==> src/rtl/instruction_fetch_pkg.sv <==
// Shared CPU definitions for the fetch/decode front end: default widths,
// opcode values and the fetch FSM state encoding.
package instruction_fetch_pkg;

    localparam int ADDR_W_DEF = 13;
    localparam int DATA_W_DEF = 8;
    localparam int OPC_W_DEF  = 3;

    localparam logic [2:0] OPC_HLT  = 3'b000;
    localparam logic [2:0] OPC_SKZ  = 3'b001;
    localparam logic [2:0] OPC_ADD  = 3'b010;
    localparam logic [2:0] OPC_ANDD = 3'b011;
    localparam logic [2:0] OPC_XORR = 3'b100;
    localparam logic [2:0] OPC_LDA  = 3'b101;
    localparam logic [2:0] OPC_STO  = 3'b110;
    localparam logic [2:0] OPC_JMP  = 3'b111;

    typedef enum logic [2:0] {
        ST_IDLE     = 3'd0,
        ST_FETCH_HI = 3'd1,
        ST_FETCH_LO = 3'd2,
        ST_DECODE   = 3'd3,
        ST_ISSUE    = 3'd4,
        ST_BRANCH   = 3'd5,
        ST_HALT     = 3'd6
    } fetch_state_t;

endpackage

==> src/rtl/instruction_fetch.sv <==
// Fetch/decode front end: reads a 16-bit instruction as two bytes, decodes the
// opcode, resolves JMP/SKZ/HLT locally and hands the rest to the execute unit.
module instruction_fetch
    import instruction_fetch_pkg::*;
#(
    parameter int ADDR_W = ADDR_W_DEF,
    parameter int DATA_W = DATA_W_DEF,
    parameter int OPC_W  = OPC_W_DEF
) (
    input  logic              clk,
    input  logic              rst_n,
    input  logic [ADDR_W-1:0] pc_addr,
    output logic              pc_inc,
    output logic              load_pc,
    output logic [ADDR_W-1:0] ir_addr,
    output logic              mem_rd,
    output logic [ADDR_W-1:0] mem_addr,
    input  logic [DATA_W-1:0] mem_data,
    input  logic              mem_ready,
    input  logic              acc_zero,
    output logic              ex_valid,
    input  logic              ex_ready,
    output logic [OPC_W-1:0]  opcode,
    output logic [ADDR_W-1:0] operand,
    output logic              halted
);

    localparam int INSTR_W = 2 * DATA_W;

    fetch_state_t         state_reg, state_next;
    logic [INSTR_W-1:0]   instr_reg;
    logic [ADDR_W-1:0]    ir_addr_reg;

    assign opcode   = instr_reg[INSTR_W-1 -: OPC_W];
    assign operand  = instr_reg[ADDR_W-1:0];
    assign ir_addr  = ir_addr_reg;
    // Address bus is quiet outside fetch states so reset drives it to zero.
    assign mem_addr = mem_rd ? pc_addr : '0;

    always_comb begin
        state_next = state_reg;
        pc_inc     = 1'b0;
        load_pc    = 1'b0;
        mem_rd     = 1'b0;
        ex_valid   = 1'b0;
        halted     = 1'b0;
        case (state_reg)
            ST_IDLE: state_next = ST_FETCH_HI;
            ST_FETCH_HI: begin
                mem_rd = 1'b1;
                if (mem_ready) begin
                    pc_inc     = 1'b1;
                    state_next = ST_FETCH_LO;
                end
            end
            ST_FETCH_LO: begin
                mem_rd = 1'b1;
                if (mem_ready) begin
                    pc_inc     = 1'b1;
                    state_next = ST_DECODE;
                end
            end
            ST_DECODE: begin
                case (opcode)
                    OPC_HLT: state_next = ST_HALT;
                    OPC_JMP: state_next = ST_BRANCH;
                    OPC_SKZ: state_next = acc_zero ? ST_BRANCH : ST_FETCH_HI;
                    default: state_next = ST_ISSUE;
                endcase
            end
            ST_ISSUE: begin
                ex_valid = 1'b1;
                if (ex_ready) state_next = ST_FETCH_HI;
            end
            ST_BRANCH: begin
                load_pc    = 1'b1;
                state_next = ST_FETCH_HI;
            end
            ST_HALT: halted = 1'b1;
            default: state_next = ST_IDLE;
        endcase
    end

    always_ff @(posedge clk or negedge rst_n) begin
        if (!rst_n) begin
            state_reg   <= ST_IDLE;
            instr_reg   <= '0;
            ir_addr_reg <= '0;
        end else begin
            state_reg <= state_next;
            if (state_reg == ST_FETCH_HI && mem_ready)
                instr_reg[INSTR_W-1:DATA_W] <= mem_data;
            if (state_reg == ST_FETCH_LO && mem_ready)
                instr_reg[DATA_W-1:0] <= mem_data;
            // PC has already stepped past both bytes here, so +2 skips the next instruction.
            if (state_reg == ST_DECODE) begin
                if (opcode == OPC_JMP)
                    ir_addr_reg <= operand;
                else if (opcode == OPC_SKZ && acc_zero)
                    ir_addr_reg <= pc_addr + ADDR_W'(2);
            end
        end
    end

endmodule

==> config.mk <==
export PLATFORM = asap7
export DESIGN_NAME = instruction_fetch
export DESIGN_NICKNAME = d
export VERILOG_FILES = /design/src/rtl/instruction_fetch_pkg.sv /design/src/rtl/instruction_fetch.sv
export SDC_FILE = /design/constraint.sdc
export NUM_CORES = 1
export LEC_CHECK = 0
export BUFFER_PORTS_ARGS = -buffer_cell BUFx2_ASAP7_75t_R
export CAP_MARGIN = 5
export CORE_MARGIN = 1
export CORE_UTILIZATION = 50
export CORNER = BC
export DETAILED_ROUTE_END_ITERATION = 12
export GPL_TIMING_DRIVEN = 0
export PLACE_DENSITY_LB_ADDON = 0.1
export SKIP_LAST_GASP = 1
export SLEW_MARGIN = 20
export SYNTH_ARGS = -nofsm -noshare
export SYNTH_HDL_FRONTEND = slang
export SYNTH_SLANG_ARGS = --single-unit
==> constraint.sdc <==
# times in ps, capacitances in fF
create_clock -name clk -period 330 [get_ports clk]
set_clock_uncertainty 15 [all_clocks]
set_input_delay 33 -clock clk [delete_from_list [all_inputs] [get_ports clk]]
set_output_delay 33 -clock clk [all_outputs]
set_load 5 [all_outputs]
# [After elaboration in Yosys (flattened, before gate mapping)]
# Cells that the tools add are included.
[word_totals] out_inout_bits=47 elab_cells=42 ff_bits=32 in_bits=26
[classes] mux=15 eq_ne=11 reduce_logical=10 n_addsub=1 n_bitwise=1
[op_table] cell="$mux W13" n=3
[op_table] cell="$pmux W3 S6" n=1
[op_table] cell="$add A13 B2 Y13 const B" n=1
[op_table] cell="$eq A3 B3 Y1 const B" n=4
[op_table] cell="$mux W3" n=4
[op_table] cell="$pmux W3 S3" n=1
[op_table] cell="$eq A3 B1 Y1 const B" n=2
[op_table] cell="$eq A3 B2 Y1 const B" n=2
[op_table] cell="$logic_not A3 Y1" n=2
[op_table] cell="$mux W1" n=6
[op_table] cell="$ne A2 B2 Y1 const B" n=3
[op_table] cell="$reduce_and A4 Y1" n=1
[op_table] cell="$reduce_or A2 Y1" n=2
[op_table] cell="$logic_and A1 B1 Y1" n=3
[op_table] cell="$reduce_and A2 Y1" n=1
[op_table] cell="$reduce_bool A2 Y1" n=1
[op_table] cell="$not A1 Y1" n=1

# [Depth between registers and ports, before layout]
# Gate-level depths: netlist (run 1).
[logic_depth] word_depth=4 mapped_depth=7 mapped_depth_nobuf=4

# [Least setup slack after synthesis (run 1)]
# Ideal clock, no wire load.
[synth_path] path_kind="reg-to-output" start="register state_reg[0]" end="output port pc_inc" t_arrival_ps=155.9 t_required_ps=282.0 slack_ps=126.1 stages_incl_launch_ff=7 n_path_buf=3 path_cell_list="DFFASRHQNx1 -> BUFx4f -> INVx2 -> AND4x1 -> BUFx3 -> BUFx2 -> OR2x2"
[synth_via] elab_chain_len=3 word_cells_on_any_way=4 classes_between="2 x eq/ne; 1 x mux; 1 x reduce/logical"
[synth_rtl] item="from (decl)" line_no="instruction_fetch.sv:30" source="fetch_state_t state_reg, state_next;"
[synth_rtl] item="from (signal assigned)" line_no="instruction_fetch.sv:90" source="state_reg <= state_next;"
[synth_rtl] item="$eq A3 B1 Y1 / $eq A3 B2 Y1 (equally long branches)" line_no="instruction_fetch.sv:47" source="case (state_reg)"
[synth_rtl] item="$reduce_or A2 Y1 (no source line) (*)"
[synth_rtl] item="$mux W1 (*)"
[synth_rtl] item="to (decl)" line_no="instruction_fetch.sv:13" source="output logic pc_inc,"
# Mark *: on every way between the ends. The rest lies on a longest branch, timed or not.

# [Worst setup path in the final report (run 1)]
# Same ends and word-level chain as after synthesis.

==> metrics.yaml, run 1 <==
insertedDiodeCount: 0
via_per_inst: 6.08
placement_rows: 28
clk_pin_slew_ps: 27
clockPowerShare: 0.078
reg2regPathDepth: 6
initial_core_util: 0.520
tightest_slew_ps: 101
area_growth_pct: 32.1
wl_per_cell_microns: 1.66
swShare: 0.480
drt_wl_total_microns: 679
p_per_area_mw_per_mm2: 27200
fin_area_sq_um: 40.4
synth_xor_area_frac: 0.0320
worstHoldStart: "mem_data[4]"
async_reset_ff_frac: 1.00
m3_usage: 0.172
r2r-start: "state_reg[0]$_DFFE_PN0P_"
post-cts-setup-buffer-count: 0
cp_cell_sequence: "BUFx4f > INVx2 > AND4x1 > BUFx3 > BUFx2 > OR2x2 > BUFx2"
finalSetupTns_ps: 0
cp-start-kind: "flop"
clock_latency_ps: 39
finalPower_mw: 1.10
place_area_sq_um: 38.7
ys_warn_count: 1
path_max_fanout: 10
timing.hold.ws_ps: 1.97
hold_viol: 0
r2r_slack_ps: 135
drt_drc_violations_left: 0
outcome: "finished, final reports clean"
tritoncts: "built"
worstHoldPathType: "in2reg"
grt_max_degree: 33
ctsRootBufferMaster: "BUFx2"
internal_power_mw: 0.570
cp_num_buf_inv: 5
clock_sinks: 32
gp_congestion: 0.531
synth.yosys.seq_area_share: 0.397
design.die.area_sq_um: 96.4
htreeDepth: 2
crit_arrival_ps: 226
avgSynthCellArea_sq_um: 0.134
synth_top_area_cell: "DFFASRHQNx1"
netlist.area_leader.share: 0.397
leakage_nw: 20.5
die_y_microns: 9.82
synth_comb_area_leader: "simple AND/OR/NAND/NOR gates"
pwr-share-comb: 0.651
rsz0062_at_grt: "no"
crit_required_ps: 282
grt_util_m4: 0.0341
hold_depth: 3
grt.total_usage: 0.0886
finalNetCount: 377
period_minus_slack_ps: 274
period_share: 0.830
critPathMaxStageDelay_ps: 45
core_sq_um: 58.8
hold_end: "instr_reg[4]$_DFFE_PN0P_"
numCtsBuffers: 5
cp_common_cell: "BUFx2"
global_route.usage.m2: 0.194
top_usage_layer: "M2"
netlist_area_sq_um: 30.6
grt.overflow.total: 0
ys_types: 37
clk_path_buf_depth: 2
netlist_top_cells_area: "DFFASRHQNx1 (40%), AO21x1 (10%), AND3x1 (5.7%), NOR2x1 (4.9%), INVx1 (4.4%)"
p_seq_frac: 0.270
slew_violations: 0
synth_cells: 228
critPathSlowestCell: "DFFASRHQNx1"
worst-setup-path-type: "reg2out"
die-width_microns: 9.82
ys.flop_type: "DFFASRHQNx1"
slew_headroom: 0.685
drt_pass1_iterations: 3
portBuffers: 70
largest_reg_flops: 16
power.switching_mw: 0.527
drv_cap: 0
synth_compound_area_frac: 0.201
antenna_left: 0
endpoint_kind: "primary output"
synth_fa_ha_area_frac: 0
grt_first_pass_wirelength_mm: 1.10
drtIter0Drc: 27
max_freq_mhz: 3650
ys_seq_elements: 32
drive_gt1_frac: 0.406
hpwl_microns: 539
grt_pass1_vias: 2323
cp_top_family: "buffers and inverters"
rr_endpoint: "instr_reg[15]$_DFFE_PN0P_"
num_vias: 2481
irDropWorstVdd_v: 0.00422
yosys.area_share.simple: 0.245
finalSetupViolCount: 0
ios: 73
## Yosys cell counts (2+ instances only)
cell         number
NAND2x1          11
OAI21x1           3
AO22x1            3
INVx4             2
AND4x2            4
AOI21x1           4
BUFx3             4
AOI221x1          2
BUFx2             5
OA211x2           5
BUFx6f            7
OR2x2             2
NOR2x1           17
DFFASRHQNx1      32
BUFx4f            4
OR3x1             2
AO32x1            2
AND3x1           20
AO21x1           35
AND2x2            6
XNOR2x2           4
AND4x1            9
INVx1            31
## layout by cell type, fill, tap and decap left out, types with 5 or more instances in the layout
master       count
AND4x1           9
AND3x1          20
NOR2x1          17
AND2x2           6
BUFx6f           7
DFFASRHQNx1     32
OA211x2          5
BUFx2           95
INVx1           31
NAND2x1         11
AO21x1          35
TIEHIx1         32
## logic make-up after synthesis
group	count (synthesis)
AND/OR/NAND/NOR	77
AO/OA/AOI/OAI	58
buffers and inverters	54
flip-flops	32
XOR/XNOR	6
other	1
## per-stage QoR
stage,util,setup slack (ps),instances
6_report,0.687,56.2,408
5_1_grt,0.687,46.9,408
4_1_cts,0.682,57.0,404
3_5_place_dp,0.658,104,385
3_3_place_gp,0.658,104,385
2_1_floorplan,-,126,259
## worst reg2reg max path, stage by stage, from the launching register on
cell and delay [ps]:
DFFASRHQNx1 45, BUFx4f 19, INVx2 12, AND4x1 22
BUFx3 21, BUFx2 30, AO21x1 18
## worst max-delay path by stage
stage | cells after the start | endpoint | slack [ps] | startpoint
after floorplan | 6 | pc_inc | 126 | state_reg[0]$_DFFE_PN0P_
after global placement | 7 | pc_inc | 104 | state_reg[0]$_DFFE_PN0P_
after detailed placement | 7 | pc_inc | 104 | state_reg[0]$_DFFE_PN0P_
after CTS | 7 | pc_inc | 57 | state_reg[0]$_DFFE_PN0P_
after global routing | 7 | pc_inc | 47 | state_reg[0]$_DFFE_PN0P_
final | 7 | pc_inc | 56 | state_reg[0]$_DFFE_PN0P_
## final cells by class
class | count | area (sq um)
Sequential cell | 32 | 12.1
Clock inverter | 3 | 0.277
Fill cell | 364 | 18.4
Inverter | 34 | 1.59
Tie cell | 32 | 1.40
Clock buffer | 5 | 0.365
Timing Repair Buffer | 85 | 6.20
Buffer | 20 | 2.20
Multi-Input combinational cell | 141 | 14.6
Tap cell | 56 | 1.63
## per-layer routing
metal  share of wire  wire length, microns
M3              0.48                   325
M7                 0                     0
M6                 0                     0
M2              0.36                   247
M5             0.056                    38
M4              0.10                    68
## power by group through the flow
stage / sequential (mW) / combinational, mW / clock (mW)
2_1_floorplan: 0.294 / 0.550 / 0
3_3_place_gp: 0.301 / 0.708 / 0
3_5_place_dp: 0.302 / 0.713 / 0
4_1_cts: 0.298 / 0.717 / 0.0868
5_1_grt: 0.301 / 0.742 / 0.0916
6_report: 0.297 / 0.715 / 0.0859
## what timing repair did
| item | CTS | global route |
|---|---|---|
| hold endpoints to repair | 50 | 5 |
| hold buffers | 11 | 4 |
| setup endpoints to repair | 0 | 0 |
| gates resized for setup | 0 | 0 |
(Power assumes the default switching activity.)
==> run 2, diff against run 1 <==
--- a/config.mk
+++ b/config.mk
@@ -5,6 +5,7 @@
 export SDC_FILE = /design/constraint.sdc
 export NUM_CORES = 1
 export LEC_CHECK = 0
+export ABC_AREA = 1
 export BUFFER_PORTS_ARGS = -buffer_cell BUFx2_ASAP7_75t_R
 export CAP_MARGIN = 5
 export CORE_MARGIN = 1
==> constraint.sdc (replaced) <==
# times in ps, capacitances in fF
create_clock -name clk -period 285 [get_ports clk]
set_clock_uncertainty 15 [all_clocks]
set_input_delay 28.5 -clock clk [delete_from_list [all_inputs] [get_ports clk]]
set_output_delay 28.5 -clock clk [all_outputs]
set_load 5 [all_outputs]
==> run 2 against run 1 <==
Effect of this change: the run now ends with negative hold slack unresolved; clock-buffer cell count is 3 higher; synthesized cell count is 9.6% higher; first-iteration DRC count is 19% higher; utilization is 0.051 points higher; register-to-register slack worse by 90 ps; power is 18% higher; critical endpoint unchanged; die area is 2.2% higher; cell count is 8.3% higher; worst hold slack worse by 2.1 ps.
==> metrics.yaml, run 2 <==
outcome: "complete, but fails checks"
violations: "negative hold slack"
slew_headroom: 0.666
p_per_area_mw_per_mm2: 30500
cp-startpoint: "state_reg[0]$_DFFE_PN0P_"
synth.most_common_cell: "INVx1"
initial_core_util: 0.509
ys_warn_count: 1
r2r-start: "instr_reg[15]$_DFFE_PN0P_"
slew_violations: 0
period_share: 0.968
avgSynthCellArea_sq_um: 0.126
async_reset_ff_frac: 1.00
drive_gt1_frac: 0.393
post-route-util: 0.688
dp_cells: 411
die_y_microns: 9.93
finalNetCount: 409
die-width_microns: 9.93
placement_rows: 29
leakage_nw: 20.7
multi_input_area_sq_um: 16.4
hold_viol: 1
largest_reg_flops: 16
drt_wl_total_microns: 663
synth_cells: 250
cp.depth: 7
synth.yosys.seq_area_share: 0.386
grt.total_usage: 0.0875
rsz0062_at_grt: "no"
clock_latency_ps: 38
clk_path_buf_depth: 2
ys.flop_type: "DFFASRHQNx1"
r2r_slack_ps: 45
core_sq_um: 61.7
cp-start-kind: "flop"
htreeDepth: 2
worst-setup-path-type: "reg2out"
clock_sinks: 32
area_growth_pct: 35.2
tightest_slew_ps: 107
critPathMaxStageDelay_ps: 42
grt_max_degree: 33
cp_cell_sequence: "BUFx3 > NOR2x1 > NAND2x1 > NOR2x1 > BUFx2 > AO21x1 > BUFx2"
ys_types: 29
n_fill_cell: 382
crit_end: "pc_inc"
portBuffers: 72
endpoint_kind: "primary output"
design.die.area_sq_um: 98.5
finalSetupTns_ps: 0
via_per_inst: 5.63
drv_cap: 0
max_freq_mhz: 3620
yosys-top-cells-count: "INVx1 (38), NOR2x1 (36), DFFASRHQNx1 (32)"
grt.overflow.total: 0
grt_pass1_vias: 2447
cp_num_buf_inv: 3
hpwl_microns: 523
timing.hold.ws_ps: -0.145
instances_no_fill: 442
place_area_sq_um: 39.7
worstHoldPathType: "in2async"
cp_top_family: "buffers and inverters"
final_cell_mix: "BUFx2 (104), INVx1 (37), NOR2x1 (36)"
drtIter0Drc: 32
grt_first_pass_wirelength_mm: 1.10
ios: 73
irDropWorstVdd_v: 0.00522
regArea_sq_um: 12.1
drt_pass1_iterations: 3
synth_top_area_cell: "DFFASRHQNx1"
clk_pin_slew_ps: 24
ys_seq_elements: 32
numCtsBuffers: 5
fin_area_sq_um: 42.5
ctsRootBufferMaster: "BUFx2"
netlist.area_leader.share: 0.386
path_max_fanout: 10
period_minus_slack_ps: 276
critPathSlowestCell: "DFFASRHQNx1"
gp_congestion: 0.543
netlist_area_sq_um: 31.4
reg2regPathDepth: 6
num_vias: 2488
tritoncts: "built"
netlist_top_cells_area: "DFFASRHQNx1 (39%), NOR2x1 (10%), AO21x1 (8.1%), NAND2x1 (6.7%), INVx1 (5.3%)"
insertedDiodeCount: 0
wl_per_cell_microns: 1.50
rr_endpoint: "ir_addr[11]$_DFFE_PN0P_"
crit_required_ps: 242
finalSetupViolCount: 0
antenna_left: 0
crit_arrival_ps: 232
final_common_cell: "BUFx2"
drt_drc_violations_left: 0
[run 2: changes by cell type after synthesis, moves of 7 or more]
cell,change
AND4x1,-8
AND2x2,+12
INVx1,+7
NAND2x1,+13
AND3x1,-9
NOR2x1,+19
OAI21x1,+9
[run 2: worst min path at each step]
stage | end | startpoint | slack [ps] | cells past startpoint
4_1_cts | ir_addr[11]$_DFFE_PN0P_ | pc_addr[11] | 1 | 5
2_1_floorplan | instr_reg[0]$_DFFE_PN0P_ | rst_n | -3 | 0
6_report | ir_addr[0]$_DFFE_PN0P_ | rst_n | -0.1 | 2
3_3_place_gp | instr_reg[13]$_DFFE_PN0P_ | mem_data[5] | 29 | 2
5_1_grt | ir_addr[0]$_DFFE_PN0P_ | rst_n | -0.07 | 2
3_5_place_dp | instr_reg[14]$_DFFE_PN0P_ | mem_data[6] | 30 | 2
[run 2: cell type report]
cell class                      count  share of cell area
Timing Repair Buffer               95               0.164
Tie cell                           32              0.0330
Tap cell                           58              0.0398
Clock buffer                        8              0.0237
Inverter                           42              0.0453
Buffer                             11              0.0220
Sequential cell                    32               0.286
Multi-Input combinational cell    164               0.387
[run 2: worst register-to-register path: stages (launching register included)]
cell	delay, ps
DFFASRHQNx1	66
NOR3x2	28
OAI21x1	41
NOR2x2	33
INVx2	23
NAND2x1	10
NAND2x1	10
[run 2: logic make-up (layout without fill, tap and decap cells)]
group,after synthesis,in the layout,share of synthesized area
compound gates,58,58,0.195
xor+xnor,2,2,0.0102
buf+inv,53,156,0.0896
flops,32,32,0.386
other cells,1,32,0.00139
simple gates,104,104,0.318
[run 2: report_power, final]
group	total (mW)	switching, mW	leakage [nW]	internal [mW]
combinational	0.810	0.496	16.2	0.314
sequential	0.339	0.0511	3.69	0.288
clock	0.148	0.0614	0.826	0.0865
[run 2: routing by layer]
metal | GRT usage | vias to the layer above | wire length [microns]
M1 | - | 1015 | -
M2 | 0.184 | 1282 | 239
M3 | 0.181 | 148 | 325
M4 | 0.0306 | 43 | 67
M5 | 0.0302 | 0 | 31
M6 | 0 | 0 | 0
M7 | 0 | - | 0
[run 2: what timing repair did]
action,CTS,global route
pin swaps,0,0
endpoints found under the hold margin,52,0
gates cloned,0,0
hold buffers,21,0
setup buffers,1,1
gates resized for setup,1,2
setup endpoints to repair,10,10
[run 2: stage by stage]
| step | setup WS, ps | total power, mW |
|---|---|---|
| after global routing | 1.60 | 1.34 |
| final | 9.10 | 1.30 |
| after floorplan | 61.3 | 0.955 |
| after global placement | 40.7 | 1.14 |
| after detailed placement | 42.1 | 1.14 |
| after CTS | 1.98 | 1.30 |
==> run 3, diff against run 2 <==
--- a/config.mk
+++ b/config.mk
@@ -5,13 +5,13 @@
 export SDC_FILE = /design/constraint.sdc
 export NUM_CORES = 1
 export LEC_CHECK = 0
-export ABC_AREA = 1
 export BUFFER_PORTS_ARGS = -buffer_cell BUFx2_ASAP7_75t_R
 export CAP_MARGIN = 5
 export CORE_MARGIN = 1
 export CORE_UTILIZATION = 50
 export CORNER = BC
 export DETAILED_ROUTE_END_ITERATION = 12
+export GPL_ROUTABILITY_DRIVEN = 1
 export GPL_TIMING_DRIVEN = 0
 export PLACE_DENSITY_LB_ADDON = 0.1
 export SKIP_LAST_GASP = 1
==> run 3 against run 2 <==
Effect of this change: the flow still finishes with violations (negative hold slack); critical path depth stayed put; cell area down 4.0%; routed wire length up 3.3%; largest power group unchanged.
==> metrics.yaml, run 3 (same netlist as run 1, synthesis figures left out) <==
num_vias: 2504
tritoncts: "built"
gp_congestion: 0.531
clock_latency_ps: 39
drv_cap: 0
rr_endpoint: "instr_reg[15]$_DFFE_PN0P_"
portBuffers: 70
grt.total_usage: 0.0903
multi_input_area_sq_um: 14.6
crit_required_ps: 242
slew_headroom: 0.687
die_y_microns: 9.82
initial_core_util: 0.520
grt_max_degree: 33
drt_drc_violations_left: 0
timing.hold.ws_ps: -0.106
violations: "negative hold slack"
r2r_slack_ps: 90
numCtsBuffers: 5
cp-start-kind: "flop"
grt_first_pass_wirelength_mm: 1.12
ios: 73
grt_pass1_vias: 2367
area_growth_pct: 33.3
worst-setup-path-type: "reg2out"
drt_wl_total_microns: 685
cp_common_cell: "BUFx2"
m3_length_microns: 325
irDropWorstVdd_v: 0.00487
p_per_area_mw_per_mm2: 31200
period_share: 0.943
final_common_cell: "BUFx2"
cp_cell_sequence: "BUFx4f > INVx2 > AND4x1 > BUFx3 > BUFx2 > OR2x2 > BUFx2"
finalNetCount: 382
largest_reg_flops: 16
clock_sinks: 32
clk_pin_slew_ps: 27
grt.overflow.total: 0
cts_resized: 0
setup_slack_ps: 16.1
clk_path_buf_depth: 2
crit_arrival_ps: 225
cp-startpoint: "state_reg[0]$_DFFE_PN0P_"
wl_m4_microns: 69
critPathSlowestCell: "DFFASRHQNx1"
tightest_slew_ps: 100
drt-m2-wl_microns: 248
r2r-start: "state_reg[0]$_DFFE_PN0P_"
core_sq_um: 58.8
placement_rows: 28
insertedDiodeCount: 0
wl_per_cell_microns: 1.66
drive_gt1_frac: 0.415
finalSetupViolCount: 0
outcome: "complete, but fails checks"
htreeDepth: 2
endpoint_kind: "primary output"
die-width_microns: 9.82
drt_pass1_iterations: 3
ctsRootBufferMaster: "BUFx2"
design.die.area_sq_um: 96.4
reg2regPathDepth: 6
hpwl_microns: 539
path_max_fanout: 10
drtIter0Drc: 34
n_fill_cell: 363
worstHoldPathType: "in2async"
dp_cells: 385
regArea_sq_um: 12.1
antenna_left: 0
finalPower_mw: 1.27
finalSetupTns_ps: 0
via_per_inst: 6.06
place_ws_ps: 63.6
max_freq_mhz: 3720
fin_area_sq_um: 40.8
instances_no_fill: 413
hold_viol: 1
critPathMaxStageDelay_ps: 45
period_minus_slack_ps: 269
place_area_sq_um: 38.7
rsz0062_at_grt: "no"
slew_violations: 0
post-route-util: 0.693
leakage_nw: 20.8
crit_end: "pc_inc"
final_cell_mix: "BUFx2 (100), AO21x1 (35), DFFASRHQNx1 (32), TIEHIx1 (32), INVx1 (31)"
run 3: cell types whose count changed in the layout (fill, tap and decap cells not counted), sizes merged, moves of 4 or more:
cell   previous run  this run
AND2             18         6
AND3             11        21
AND4              1        13
AO21             30        36
AO22              0         4
INV              42        37
NAND2            24        11
NOR2             37        17
NOR3              6         1
OA211             1         5
OAI21            12         3
XNOR2             1         5
run 3: report_power, final:
group,switching (mW),internal [mW],total [mW]
sequential,0.0596,0.284,0.344
combinational,0.483,0.346,0.829
clock,0.0682,0.0314,0.0996
total,0.611,0.661,1.27
run 3: routing by layer:
metal  global-route usage  share of wire  vias up
M7                      0              0        -
M6                      0              0        0
M5                 0.0360          0.060        0
M4                 0.0337           0.10       47
M3                  0.176           0.47      175
M2                  0.197           0.36     1295
M1                      -              -      987
run 3: cell type report:
cell class	count	share of cell area
Buffer	20	0.0540
Clock buffer	5	0.00894
Clock inverter	3	0.00680
Inverter	34	0.0390
Multi-Input combinational cell	141	0.358
Sequential cell	32	0.298
Tap cell	56	0.0401
Tie cell	32	0.0343
Timing Repair Buffer	90	0.161
run 3: critical path, delay by kind of cell, from the launching register on:
family	cells	cell delay [ps]
buffers and inverters	5	96
flip-flops	1	45
AND/OR/NAND/NOR	2	41
run 3: worst min path at each step:
stage,endpoint,from,cells after the start,slack [ps]
floorplan,instr_reg[0]$_DFFE_PN0P_,rst_n,0,-3
global placement,ir_addr[0]$_DFFE_PN0P_,ir_addr[0]$_DFFE_PN0P_,1,25
detailed placement,ir_addr[0]$_DFFE_PN0P_,ir_addr[0]$_DFFE_PN0P_,1,28
CTS,state_reg[1]$_DFFE_PN0P_,rst_n,2,0.02
global route,state_reg[1]$_DFFE_PN0P_,rst_n,2,0.5
finish,state_reg[1]$_DFFE_PN0P_,rst_n,2,-0.1
run 3: what timing repair did:
| action | in CTS | in global routing |
|---|---|---|
| setup buffers | 0 | 0 |
| hold buffers | 20 | 0 |
| endpoints found under the hold margin | 51 | 0 |
